**src/rtl/toggle_event_decoder.sv**
```systemverilog
// Purpose : turn level changes on a toggle line from another clock domain into
//           single-cycle event pulses and a drainable, saturating event queue.
// Latency : a tog_in change sampled on edge k pulses evt_pulse after edge k+SYNC_STAGES.
// Backpr. : events queue in 'pending' until ev_ready drains them. At saturation,
//           new events are counted in 'total' and flagged in 'ovf'; they are not queued.
//
// Ports:
//   clk, rst      single rising-edge clock; asynchronous active-high reset
//   tog_in        asynchronous toggle level from the remote encoder
//   ev_ready      consumer takes one pending event when ev_valid is high
//   clr_ovf       synchronous clear of the sticky overflow flag
//   evt_pulse     one-cycle pulse per detected tog_in transition
//   ev_valid      registered (pending != 0); no combinational path from ev_ready
//   pending       queued, unconsumed events (saturates at 2^CNT_W-1)
//   total         events detected since reset, wrapping modulo 2^TOT_W
//   ovf           sticky: an event arrived while pending was saturated
//   armed         decoder has captured a reference level and is tracking edges
//
// Reset is asserted asynchronously. Deassertion is expected to be aligned to
// clk by the surrounding reset logic. SYNC_STAGES must be in the range 2..4.

module toggle_event_decoder #(
  parameter int SYNC_STAGES = 2,
  parameter int CNT_W       = 4,
  parameter int TOT_W       = 16
) (
  input  logic             clk,
  input  logic             rst,
  input  logic             tog_in,
  input  logic             ev_ready,
  input  logic             clr_ovf,
  output logic             evt_pulse,
  output logic             ev_valid,
  output logic [CNT_W-1:0] pending,
  output logic [TOT_W-1:0] total,
  output logic             ovf,
  output logic             armed
);

  // The arm counter must be able to hold SYNC_STAGES+1.
  localparam int                ARM_W    = $clog2(SYNC_STAGES + 2);
  localparam logic [ARM_W-1:0]  ARM_LAST = ARM_W'(SYNC_STAGES);
  localparam logic [CNT_W-1:0]  CNT_MAX  = '1;

  logic [SYNC_STAGES-1:0] sync_q;
  logic                   sync_out;
  logic                   ref_lvl;
  logic [ARM_W-1:0]       arm_cnt;

  logic                   det;
  logic                   inc;
  logic                   dec;
  logic [CNT_W-1:0]       pending_nxt;
  logic                   ovf_set;
  logic                   ovf_nxt;

  // ---------------------------------------------------------------------------
  // Synchroniser: s[0] samples tog_in, and each later stage copies the previous one.
  // ---------------------------------------------------------------------------
  always_ff @(posedge clk or posedge rst) begin
    if (rst) begin
      sync_q <= '0;
    end else begin
      sync_q <= {sync_q[SYNC_STAGES-2:0], tog_in};
    end
  end

  assign sync_out = sync_q[SYNC_STAGES-1];

  // ---------------------------------------------------------------------------
  // Arming. After reset, the synchroniser needs SYNC_STAGES edges to fill with
  // real tog_in samples. The reference level keeps tracking sync_out until then.
  // As a result, a nonzero tog_in level present at reset release becomes the
  // baseline and is never reported as an event. Arming occurs on the edge where
  // the counter would reach SYNC_STAGES+1.
  // ---------------------------------------------------------------------------
  always_ff @(posedge clk or posedge rst) begin
    if (rst) begin
      ref_lvl <= 1'b0;
      arm_cnt <= '0;
      armed   <= 1'b0;
    end else begin
      ref_lvl <= sync_out;
      if (!armed) begin
        arm_cnt <= arm_cnt + ARM_W'(1);
        if (arm_cnt == ARM_LAST) begin
          armed <= 1'b1;
        end
      end
    end
  end

  // ---------------------------------------------------------------------------
  // Transition detect and queue control
  // ---------------------------------------------------------------------------
  assign det = sync_out ^ ref_lvl;
  assign inc = det & armed;
  // ev_valid is registered, so the dequeue term never depends combinationally
  // on pending, and ev_ready while empty cannot underflow.
  assign dec = ev_valid & ev_ready;

  always_comb begin
    pending_nxt = pending;
    ovf_set     = 1'b0;
    unique case ({inc, dec})
      2'b10: begin
        if (pending == CNT_MAX) begin
          ovf_set = 1'b1;
        end else begin
          pending_nxt = pending + CNT_W'(1);
        end
      end
      2'b01: pending_nxt = pending - CNT_W'(1);
      // A simultaneous enqueue and dequeue is a net no-op. When saturated,
      // the arriving event takes the freed slot, so no overflow occurs.
      default: pending_nxt = pending;
    endcase
  end

  // A new overflow takes priority over clr_ovf on the same edge.
  assign ovf_nxt = ovf_set | (ovf & ~clr_ovf);

  always_ff @(posedge clk or posedge rst) begin
    if (rst) begin
      evt_pulse <= 1'b0;
      pending   <= '0;
      ev_valid  <= 1'b0;
      total     <= '0;
      ovf       <= 1'b0;
    end else begin
      evt_pulse <= inc;
      pending   <= pending_nxt;
      ev_valid  <= (pending_nxt != '0);
      total     <= total + TOT_W'(inc);
      ovf       <= ovf_nxt;
    end
  end

endmodule

```
**config.mk**
```make
export PLATFORM = ihp-sg13g2
export DESIGN_NAME = toggle_event_decoder
export DESIGN_NICKNAME = d
export VERILOG_FILES = /design/src/rtl/toggle_event_decoder.sv
export SDC_FILE = /design/constraint.sdc
export NUM_CORES = 1
export LEC_CHECK = 0
export BUFFER_PORTS_ARGS = -buffer_cell sg13g2_buf_2
export CAP_MARGIN = 20
export CORE_MARGIN = 30
export CORE_UTILIZATION = 55
export CTS_CLUSTER_DIAMETER = 150
export CTS_CLUSTER_SIZE = 7
export DETAILED_ROUTE_END_ITERATION = 6
export HOLD_SLACK_MARGIN = 0.05
export PLACE_DENSITY = 0.85
export SLEW_MARGIN = 40
export SYNTH_ARGS = -nofsm -noshare
export SYNTH_HDL_FRONTEND = slang
export SYNTH_SLANG_ARGS = --single-unit
```
**constraint.sdc**
```tcl
create_clock -name clk -period 3.64 [get_ports clk]
set_clock_uncertainty 0.2 [all_clocks]
set_input_delay 0.182 -clock clk [delete_from_list [all_inputs] [get_ports clk]]
set_output_delay 0.182 -clock clk [all_outputs]
set_load 0.01 [all_outputs]
```
**ihp-sg13g2_excerpts/config.mk**
```make
# Some lines of ihp-sg13g2/config.mk
# The design's config.mk overrides what is set with ?=.
export DONT_USE_CELLS += \
sg13g2_lgcp_1 \
sg13g2_sighold \
sg13g2_slgcp_1 \
sg13g2_dfrbp_2
export IO_PLACER_V ?= Metal2
export IO_PLACER_H ?= Metal3
export MIN_ROUTING_LAYER    ?= Metal2
export MAX_ROUTING_LAYER    ?= Metal5
```
**ihp-sg13g2_excerpts/tech.lef**
```lef
# Some lines of ihp-sg13g2/lef/sg13g2_tech.lef
LAYER Metal2
  TYPE ROUTING ;
  DIRECTION VERTICAL ;
  PITCH 0.48 ;
  WIDTH 0.20 ;
END Metal2
LAYER Metal3
  TYPE ROUTING ;
  DIRECTION HORIZONTAL ;
  PITCH 0.42 ;
  WIDTH 0.20 ;
END Metal3
LAYER Metal4
  TYPE ROUTING ;
  DIRECTION VERTICAL ;
  PITCH 0.48 ;
  WIDTH 0.20 ;
END Metal4
LAYER Metal5
  TYPE ROUTING ;
  DIRECTION HORIZONTAL ;
  PITCH 0.42 ;
  WIDTH 0.20 ;
END Metal5
# Some lines of ihp-sg13g2/lef/sg13g2_stdcell.lef
SITE CoreSite
  CLASS CORE ;
  SIZE 0.48 BY 3.78 ;
END CoreSite
```
**ihp-sg13g2_excerpts/setRC.tcl**
```tcl
# Some lines of ihp-sg13g2/setRC.tcl
# kohm/um and pF/um, for estimates until the routed wires are extracted.
set_layer_rc -layer Metal2 -resistance 2.53519E-03 -capacitance 1.69121E-04
set_layer_rc -layer Metal3 -resistance 1.54329E-03 -capacitance 1.82832E-04
set_layer_rc -layer Metal4 -resistance 6.31424E-04 -capacitance 1.66454E-04
set_layer_rc -layer Metal5 -resistance 6.84051E-04 -capacitance 8.57431E-05
set_wire_rc -signal -resistance 2.07259E-03 -capacitance 1.73072E-04
set_wire_rc -clock -resistance 2.48603E-03 -capacitance 1.44812E-04
```
**ihp-sg13g2_excerpts/cells.lib**
```liberty
/* Excerpt of the cell library that the flow read, with its values unchanged. Cells: for some kinds
   of gate, the type with the most total area after synthesis. Some cells of the worst setup path
   after synthesis are included. Some of that path's arcs have their delay table, in full. Of an
   arc's conditions, only those that set its delay on the path are kept. Everything else is left
   out. */
/* ihp-sg13g2/lib/sg13g2_stdcell_typ_1p20V_25C.lib */
library (sg13g2_stdcell_typ_1p20V_25C) {
  delay_model : table_lookup;
  capacitive_load_unit (1,pf);
  leakage_power_unit : "1pW";
  time_unit : "1ns";
  voltage_unit : "1V";
  nom_temperature : 25;
  nom_voltage : 1.2;
  operating_conditions (sg13g2_stdcell_typ_1p20V_25C) {
    process : 1;
    temperature : 25;
    voltage : 1.2;
  }
  lu_table_template (TIMING_DELAY_7x7ds1) {
    variable_1 : input_net_transition;
    variable_2 : total_output_net_capacitance;
  }
  cell (sg13g2_a21o_1) {
    area : 12.7008;
    cell_leakage_power : 158.296;
    pin (X) {
      direction : "output";
      function : "((A1*A2)+B1)";
    }
    pin (A1) {
      direction : "input";
      capacitance : 0.00271758;
      rise_capacitance : 0.00270998;
      fall_capacitance : 0.00272519;
    }
    pin (A2) {
      direction : "input";
      capacitance : 0.00280734;
      rise_capacitance : 0.00285139;
      fall_capacitance : 0.00276328;
    }
    pin (B1) {
      direction : "input";
      capacitance : 0.00263163;
      rise_capacitance : 0.00269596;
      fall_capacitance : 0.00256731;
    }
  }
  cell (sg13g2_dfrbpq_1) {
    area : 48.9888;
    cell_leakage_power : 510.516;
    pin (Q) {
      direction : "output";
      function : "IQ";
    }
    pin (CLK) {
      direction : "input";
      capacitance : 0.00276968;
      rise_capacitance : 0.00296935;
      fall_capacitance : 0.00253673;
    }
    pin (D) {
      direction : "input";
      capacitance : 0.00141962;
      rise_capacitance : 0.00140953;
      fall_capacitance : 0.00142972;
    }
    pin (RESET_B) {
      direction : "input";
      capacitance : 0.00508666;
      rise_capacitance : 0.00509659;
      fall_capacitance : 0.00507838;
    }
    ff (IQ,IQN) {
      clear : "RESET_B'";
      clocked_on : "CLK";
      next_state : "D";
    }
  }
  cell (sg13g2_nand2_1) {
    area : 7.2576;
    cell_leakage_power : 81.2456;
    pin (Y) {
      direction : "output";
      function : "!(A*B)";
    }
    pin (A) {
      direction : "input";
      capacitance : 0.00288593;
      rise_capacitance : 0.00292764;
      fall_capacitance : 0.00284422;
    }
    pin (B) {
      direction : "input";
      capacitance : 0.00297812;
      rise_capacitance : 0.00309603;
      fall_capacitance : 0.0028602;
    }
  }
  cell (sg13g2_nand4_1) {
    area : 10.8864;
    pin (Y) {
      direction : "output";
      function : "!(A*B*C*D)";
      timing () {
        related_pin : "A";
        timing_sense : negative_unate;
        timing_type : combinational;
        cell_fall (TIMING_DELAY_7x7ds1) {
          index_1 ("0.0186, 0.0966, 0.174, 0.3294, 0.6408, 1.263, 2.5074");
          index_2 ("0.001, 0.0234, 0.039, 0.0648, 0.108, 0.18, 0.3");
          values ( \
            "0.0571422, 0.23621, 0.358715, 0.560983, 0.899797, 1.46363, 2.40448", \
            "0.0832838, 0.269501, 0.392465, 0.595222, 0.934148, 1.49842, 2.43911", \
            "0.101703, 0.302745, 0.426483, 0.629321, 0.968394, 1.53301, 2.47339", \
            "0.128065, 0.362824, 0.492718, 0.69756, 1.03638, 1.60097, 2.54196", \
            "0.166688, 0.458366, 0.607765, 0.829731, 1.17673, 1.74079, 2.68016", \
            "0.222943, 0.598115, 0.783269, 1.04512, 1.43144, 2.02012, 2.9652", \
            "0.306275, 0.798252, 1.03454, 1.36326, 1.83016, 2.50546, 3.51282" \
          );
        }
      }
    }
    pin (A) {
      direction : "input";
      capacitance : 0.00287103;
      rise_capacitance : 0.00290247;
      fall_capacitance : 0.00283958;
    }
    pin (B) {
      direction : "input";
      capacitance : 0.00301034;
      rise_capacitance : 0.00310698;
      fall_capacitance : 0.00291369;
    }
    pin (C) {
      direction : "input";
      capacitance : 0.00302907;
      rise_capacitance : 0.00313842;
      fall_capacitance : 0.00291972;
    }
    pin (D) {
      direction : "input";
      capacitance : 0.00299934;
      rise_capacitance : 0.00312127;
      fall_capacitance : 0.00287742;
    }
  }
  cell (sg13g2_o21ai_1) {
    area : 9.072;
    cell_leakage_power : 126.64;
    pin (Y) {
      direction : "output";
      function : "!((A1+A2)*B1)";
    }
    pin (A1) {
      direction : "input";
      capacitance : 0.00337155;
      rise_capacitance : 0.00346418;
      fall_capacitance : 0.00327892;
    }
    pin (A2) {
      direction : "input";
      capacitance : 0.0033406;
      rise_capacitance : 0.00352754;
      fall_capacitance : 0.00315366;
    }
    pin (B1) {
      direction : "input";
      capacitance : 0.00320963;
      rise_capacitance : 0.00329962;
      fall_capacitance : 0.00311964;
    }
  }
  cell (sg13g2_xnor2_1) {
    area : 14.5152;
    cell_leakage_power : 194.767;
    pin (Y) {
      direction : "output";
      function : "!(A^B)";
    }
    pin (A) {
      direction : "input";
      capacitance : 0.00562179;
      rise_capacitance : 0.00565498;
      fall_capacitance : 0.0055886;
    }
    pin (B) {
      direction : "input";
      capacitance : 0.00508831;
      rise_capacitance : 0.00510961;
      fall_capacitance : 0.00506701;
    }
  }
  cell (sg13g2_xor2_1) {
    area : 14.5152;
    pin (X) {
      direction : "output";
      function : "(A^B)";
      timing () {
        related_pin : "B";
        timing_sense : positive_unate;
        timing_type : combinational;
        when : "!A";
        cell_rise (TIMING_DELAY_7x7ds1) {
          index_1 ("0.0186, 0.0966, 0.174, 0.3294, 0.6408, 1.263, 2.5074");
          index_2 ("0.001, 0.0234, 0.039, 0.0648, 0.108, 0.18, 0.3");
          values ( \
            "0.0748588, 0.203347, 0.292217, 0.440351, 0.688996, 1.10486, 1.79748", \
            "0.106176, 0.236836, 0.326459, 0.474968, 0.723575, 1.1395, 1.83238", \
            "0.127468, 0.258204, 0.347816, 0.496313, 0.745252, 1.16054, 1.85355", \
            "0.158904, 0.289961, 0.379787, 0.528071, 0.776976, 1.1926, 1.8856", \
            "0.203132, 0.33678, 0.426962, 0.574869, 0.823816, 1.23898, 1.93141", \
            "0.26273, 0.40308, 0.493507, 0.641577, 0.890709, 1.30495, 1.99694", \
            "0.338786, 0.497061, 0.586137, 0.734581, 0.983348, 1.39776, 2.08997" \
          );
        }
      }
    }
    pin (A) {
      direction : "input";
      capacitance : 0.00574527;
      rise_capacitance : 0.00581365;
      fall_capacitance : 0.00567688;
    }
    pin (B) {
      direction : "input";
      capacitance : 0.00513561;
      rise_capacitance : 0.00521677;
      fall_capacitance : 0.00505445;
    }
  }
}
```
# Cells and area after synthesis, for the excerpt's cell types
synth_cell_usage:
  columns: ["cell_type", "n", "total_area_um2"]
  rows:
  - ["dfrbpq_1", 29, 1420.7]
  - ["xnor2_1", 15, 217.7]
  - ["o21ai_1", 11, 99.8]
  - ["xor2_1", 6, 87.1]
  - ["nand2_1", 10, 72.6]
  - ["nand4_1", 5, 54.4]
  - ["a21o_1", 3, 38.1]
  - ["types not in the excerpt (17)", 38, 371.9]
  - ["total", 117, 2362.3]

# Worst setup path after synthesis, arc by arc
# No wires, ideal clock.
synth_path_start:
  path_type: "register -> register"
  launch_clock_arrival_ns: 0.0000
synth_arcs:
  columns: ["cell_type", "pins", "edges", "input_slew_ns", "load_pF", "cell_delay_ns"]
  rows:
  - ["dfrbpq_1", "CLK->Q", "rise->rise", 0.0000, 0.0330, 0.2391]
  - ["nand4_1", "A->Y", "rise->fall", 0.1415, 0.0086, 0.1601]
  - ["nor3_2", "B->Y", "fall->rise", 0.1447, 0.0284, 0.2280]
  - ["and4_1", "D->X", "rise->rise", 0.2173, 0.0052, 0.2129]
  - ["xor2_1", "B->X", "rise->rise", 0.0492, 0.0014, 0.0895]
synth_path_end:
  t_arrival_ns: 0.9295
  required_ns: 3.3163
  slack_ns: 2.3867

==> key figures <==
Run status
  – Status: completed

Floorplanning
  – Initial Utilization: 56.31%
  – Total die area: 15760 sq um
  – Chip Width: 125.5 um
  – # IOs: 29
  – Die height: 125.5 um
  – Tap cell count: 0
  – Core area: 4195 sq um
  – Row cnt: 17

Yosys
  – Post-synth top flop: dfrbpq_1
  – Count leader, synth: dfrbpq_1
  – Synth top area cells: dfrbpq_1 60%, xnor2_1 9.2%, o21ai_1 4.2%
  – Cells after Synth: 117
  – Most frequent cells after synthesis: 29 x dfrbpq_1, 15 x xnor2_1, 11 x o21ai_1
  – Synth area leader: dfrbpq_1
  – Syn Area/Cell: 20.19 sq um
  – Syn_nets: 122
  – Yosys cell types: 24
  – Sequential-to-total area share from yosys stat: 60.14%
  – Area share of the leading cell type in the synthesized netlist: 60.14%
  – Cell Area, Synth: 2362 sq um
  – #FFs+latches synth: 29
  – YS warnings: 1

Global routing
  – Vias in the first global route: 1059
  – GRT Overall Usage: 3.996%
  – Antenna violations before repair: 0
  – First-pass GRT wire length: 6811 um
  – Total grt overflow: 0
  – Largest net degree at the start of global routing: 9

STA
  – Pins over their fanout limit: 0
  – Hold_ws: 0.05148 ns
  – Final Setup Violations: 0
  – Slew Limit Fails: 0
  – Final period util: 41.04%
  – FMAX: 0.6694 GHz
  – Normalized max-slew margin: 89.54%
  – Final setup TNS: 0 ns
  – Fin. Hold Viols: 0
  – Slew @ Worst Pin: 0.2622 ns
  – Post-layout min period: 1.494 ns
  – RSZ-0062 raised after global routing: false

Placement
  – Port-buffer cells: 28
  – Post-place instance area: 2660 sq um
  – Dpl cells: 151
  – Routability cong.: 0.5267
  – Post-DP HPWL: 3430 um

Finish
  – Area growth syn-to-layout: 19.51%
  – Fillcell total: 197
  – Fraction of layout cells with a size suffix above 1: 23.35%
  – Final Non-Filler Cells: 167
  – Final nets: 171
  – Antenna diode count: 0
  – Post-route cell area: 2823 sq um

Drt
  – Vias per cell: 6.042
  – Metal4 WL: 99 um
  – Metal2 wire length: 2455 um
  – Total number of vias: 1009
  – TritonRoute pass-1 iters: 4
  – 1st-iter DRT viols: 66
  – # DRC: 0
  – Top Layer Used: Metal4
  – Metal3 routed WL: 1832 um
  – Final antenna-violating net count: 0
  – DR WL/cell: 26.28 um
  – Routed WL: 4388 um

Worst setup path
  – FF-to-FF Start: armed$_DFF_PP0_
  – Critical path class: in -> async
  – R2R Path End: total[10]$_DFF_PP0_
  – CP Capture Type: async pin
  – Register-to-Register Path Depth: 5
  – Worst-path maximum fanout: 8
  – Reg2reg setup slack: 2.23 ns
  – WP data required: 3.49 ns
  – Startpoint Class: input pin
  – CP arrival: 1.35 ns

Pwr
  – Int Power: 620.6 uW
  – Net Switching: 191.7 uW
  – Total power: 812.4 uW
  – Pwr dens: 287.8 nW/um^2
  – Clock network fraction of total power: 14.6%
  – Sw Share: 23.60%
  – Sequential fraction of design power: 65.9%
  – Leak: 0.1039 uW
  – Worst vdd ir: 2305 uV
  – Comb pwr share: 19.5%

CTS
  – Clock root cell: buf_2
  – CTS tree: done
  – Reg clk slew, reported paths: 0.05 ns
  – Skew-Pair Late Insertion Delay: 0.23 ns
  – Post-CTS Setup Inserts: 0
  – Hold_buf cts: 4
  – CTS Buffer Depth: 2
  – CTS Buf Count: 9
  – CTS-repair resized insts: 0
  – Htree depth: 3
  – CTS sink count: 29

Hold path
  – Hold Crit Endpoint: ref_lvl$_DFF_PP0_
  – Min-delay src: sync_q[1]$_DFF_PP0_
  – WHS Path Cells: 0
  – HP Class: reg -> reg

Run
  – Max-Cap Viols: 0
-- kinds of logic (layout without fill, tap and decap cells) --
| family | after synthesis | count (layout) | share of synthesized area [%] |
|---|---|---|---|
| muxes | 1 | 1 | 0.7681 |
| and+or+nand+nor | 41 | 41 | 16.74 |
| AOI/OAI and AO/OA | 19 | 19 | 7.908 |
| xor gates and xnor gates | 21 | 21 | 12.90 |
| buffers and inverters | 6 | 56 | 1.536 |
| DFF | 29 | 29 | 60.14 |
-- worst max-delay path: stages --
cell and delay (ns):
dlygate4sd3_1 0.36, buf_2 0.07, inv_1 0.06, buf_1 0.21
buf_1 0.23, buf_1 0.23
-- how the worst max path moves through the flow --
stage                          startpoint                  end  slack, ns  cells after the start
after floorplan           armed$_DFF_PP0_  total[10]$_DFF_PP0_       2.39                      4
after global placement                rst  sync_q[0]$_DFF_PP0_       2.33                      5
after global routing                  rst    ref_lvl$_DFF_PP0_       2.10                      6
final                                 rst    ref_lvl$_DFF_PP0_       2.15                      6
after CTS                             rst    ref_lvl$_DFF_PP0_       2.15                      6
after detailed placement  armed$_DFF_PP0_  total[10]$_DFF_PP0_       2.24                      5
-- per-stage QoR --
stage | setup slack [ns] | utilization, %
finish | 2.146 | 67.30
global route | 2.103 | 67.30
CTS | 2.147 | 67.30
detailed placement | 2.238 | 63.41
global placement | 2.327 | 63.41
floorplan | 2.387 | -
-- power groups by stage --
stage	Clock (uW)	Combinational, uW	Sequential, uW
5_1_grt	136	173	540
2_1_floorplan	0	76.0	544
4_1_cts	123	161	535
6_report	119	159	535
3_3_place_gp	0	151	537
3_5_place_dp	0	157	541
-- registers in the layout, indices dropped and copies added (netlist names) --
signal     flops
sync_q         2
ovf            1
ev_valid       1
armed          1
pending        4
evt_pulse      1
arm_cnt        2
total         16
ref_lvl        1
-- cells in the final DEF (no fill, tap or decap) --
cell,netlist,final
buf_2,0,37
dfrbpq_1,29,29
xnor2_1,15,15
o21ai_1,11,11
nand2_1,10,10
buf_1,2,8
inv_1,4,7
nand3_1,7,7
xor2_1,6,6
nand4_1,5,5
dlygate4sd3_1,0,4
and2_1,3,3
a21oi_1,3,3
a21o_1,3,3
and4_1,2,2
and3_1,2,2
nor2_1,2,2
or2_1,2,2
nand3b_1,2,2
a22oi_1,2,2
nand2b_1,2,2
nor2_2,1,1
nor3_2,1,1
mux2_1,1,1
nor4_1,1,1
nor2b_1,1,1
-- cell type report --
type / instances / area [sq um] / share of cell area (%)
multi-input combinational: 82 / 905.4 / 32.07
inverter: 4 / 21.77 / 0.7712
clock inverter: 3 / 16.33 / 0.5784
clock buffer: 9 / 81.65 / 2.892
sequential: 29 / 1421 / 50.32
timing repair buffer: 40 / 377.4 / 13.37
-- layer usage --
metal / vias up / global-route usage, %
Metal1: 525 / -
Metal2: 464 / 10.50
Metal4: 0 / 0
Metal3: 20 / 6.010
Metal5: - / 0
No activity file was read; power rests on OpenSTA's default activity.
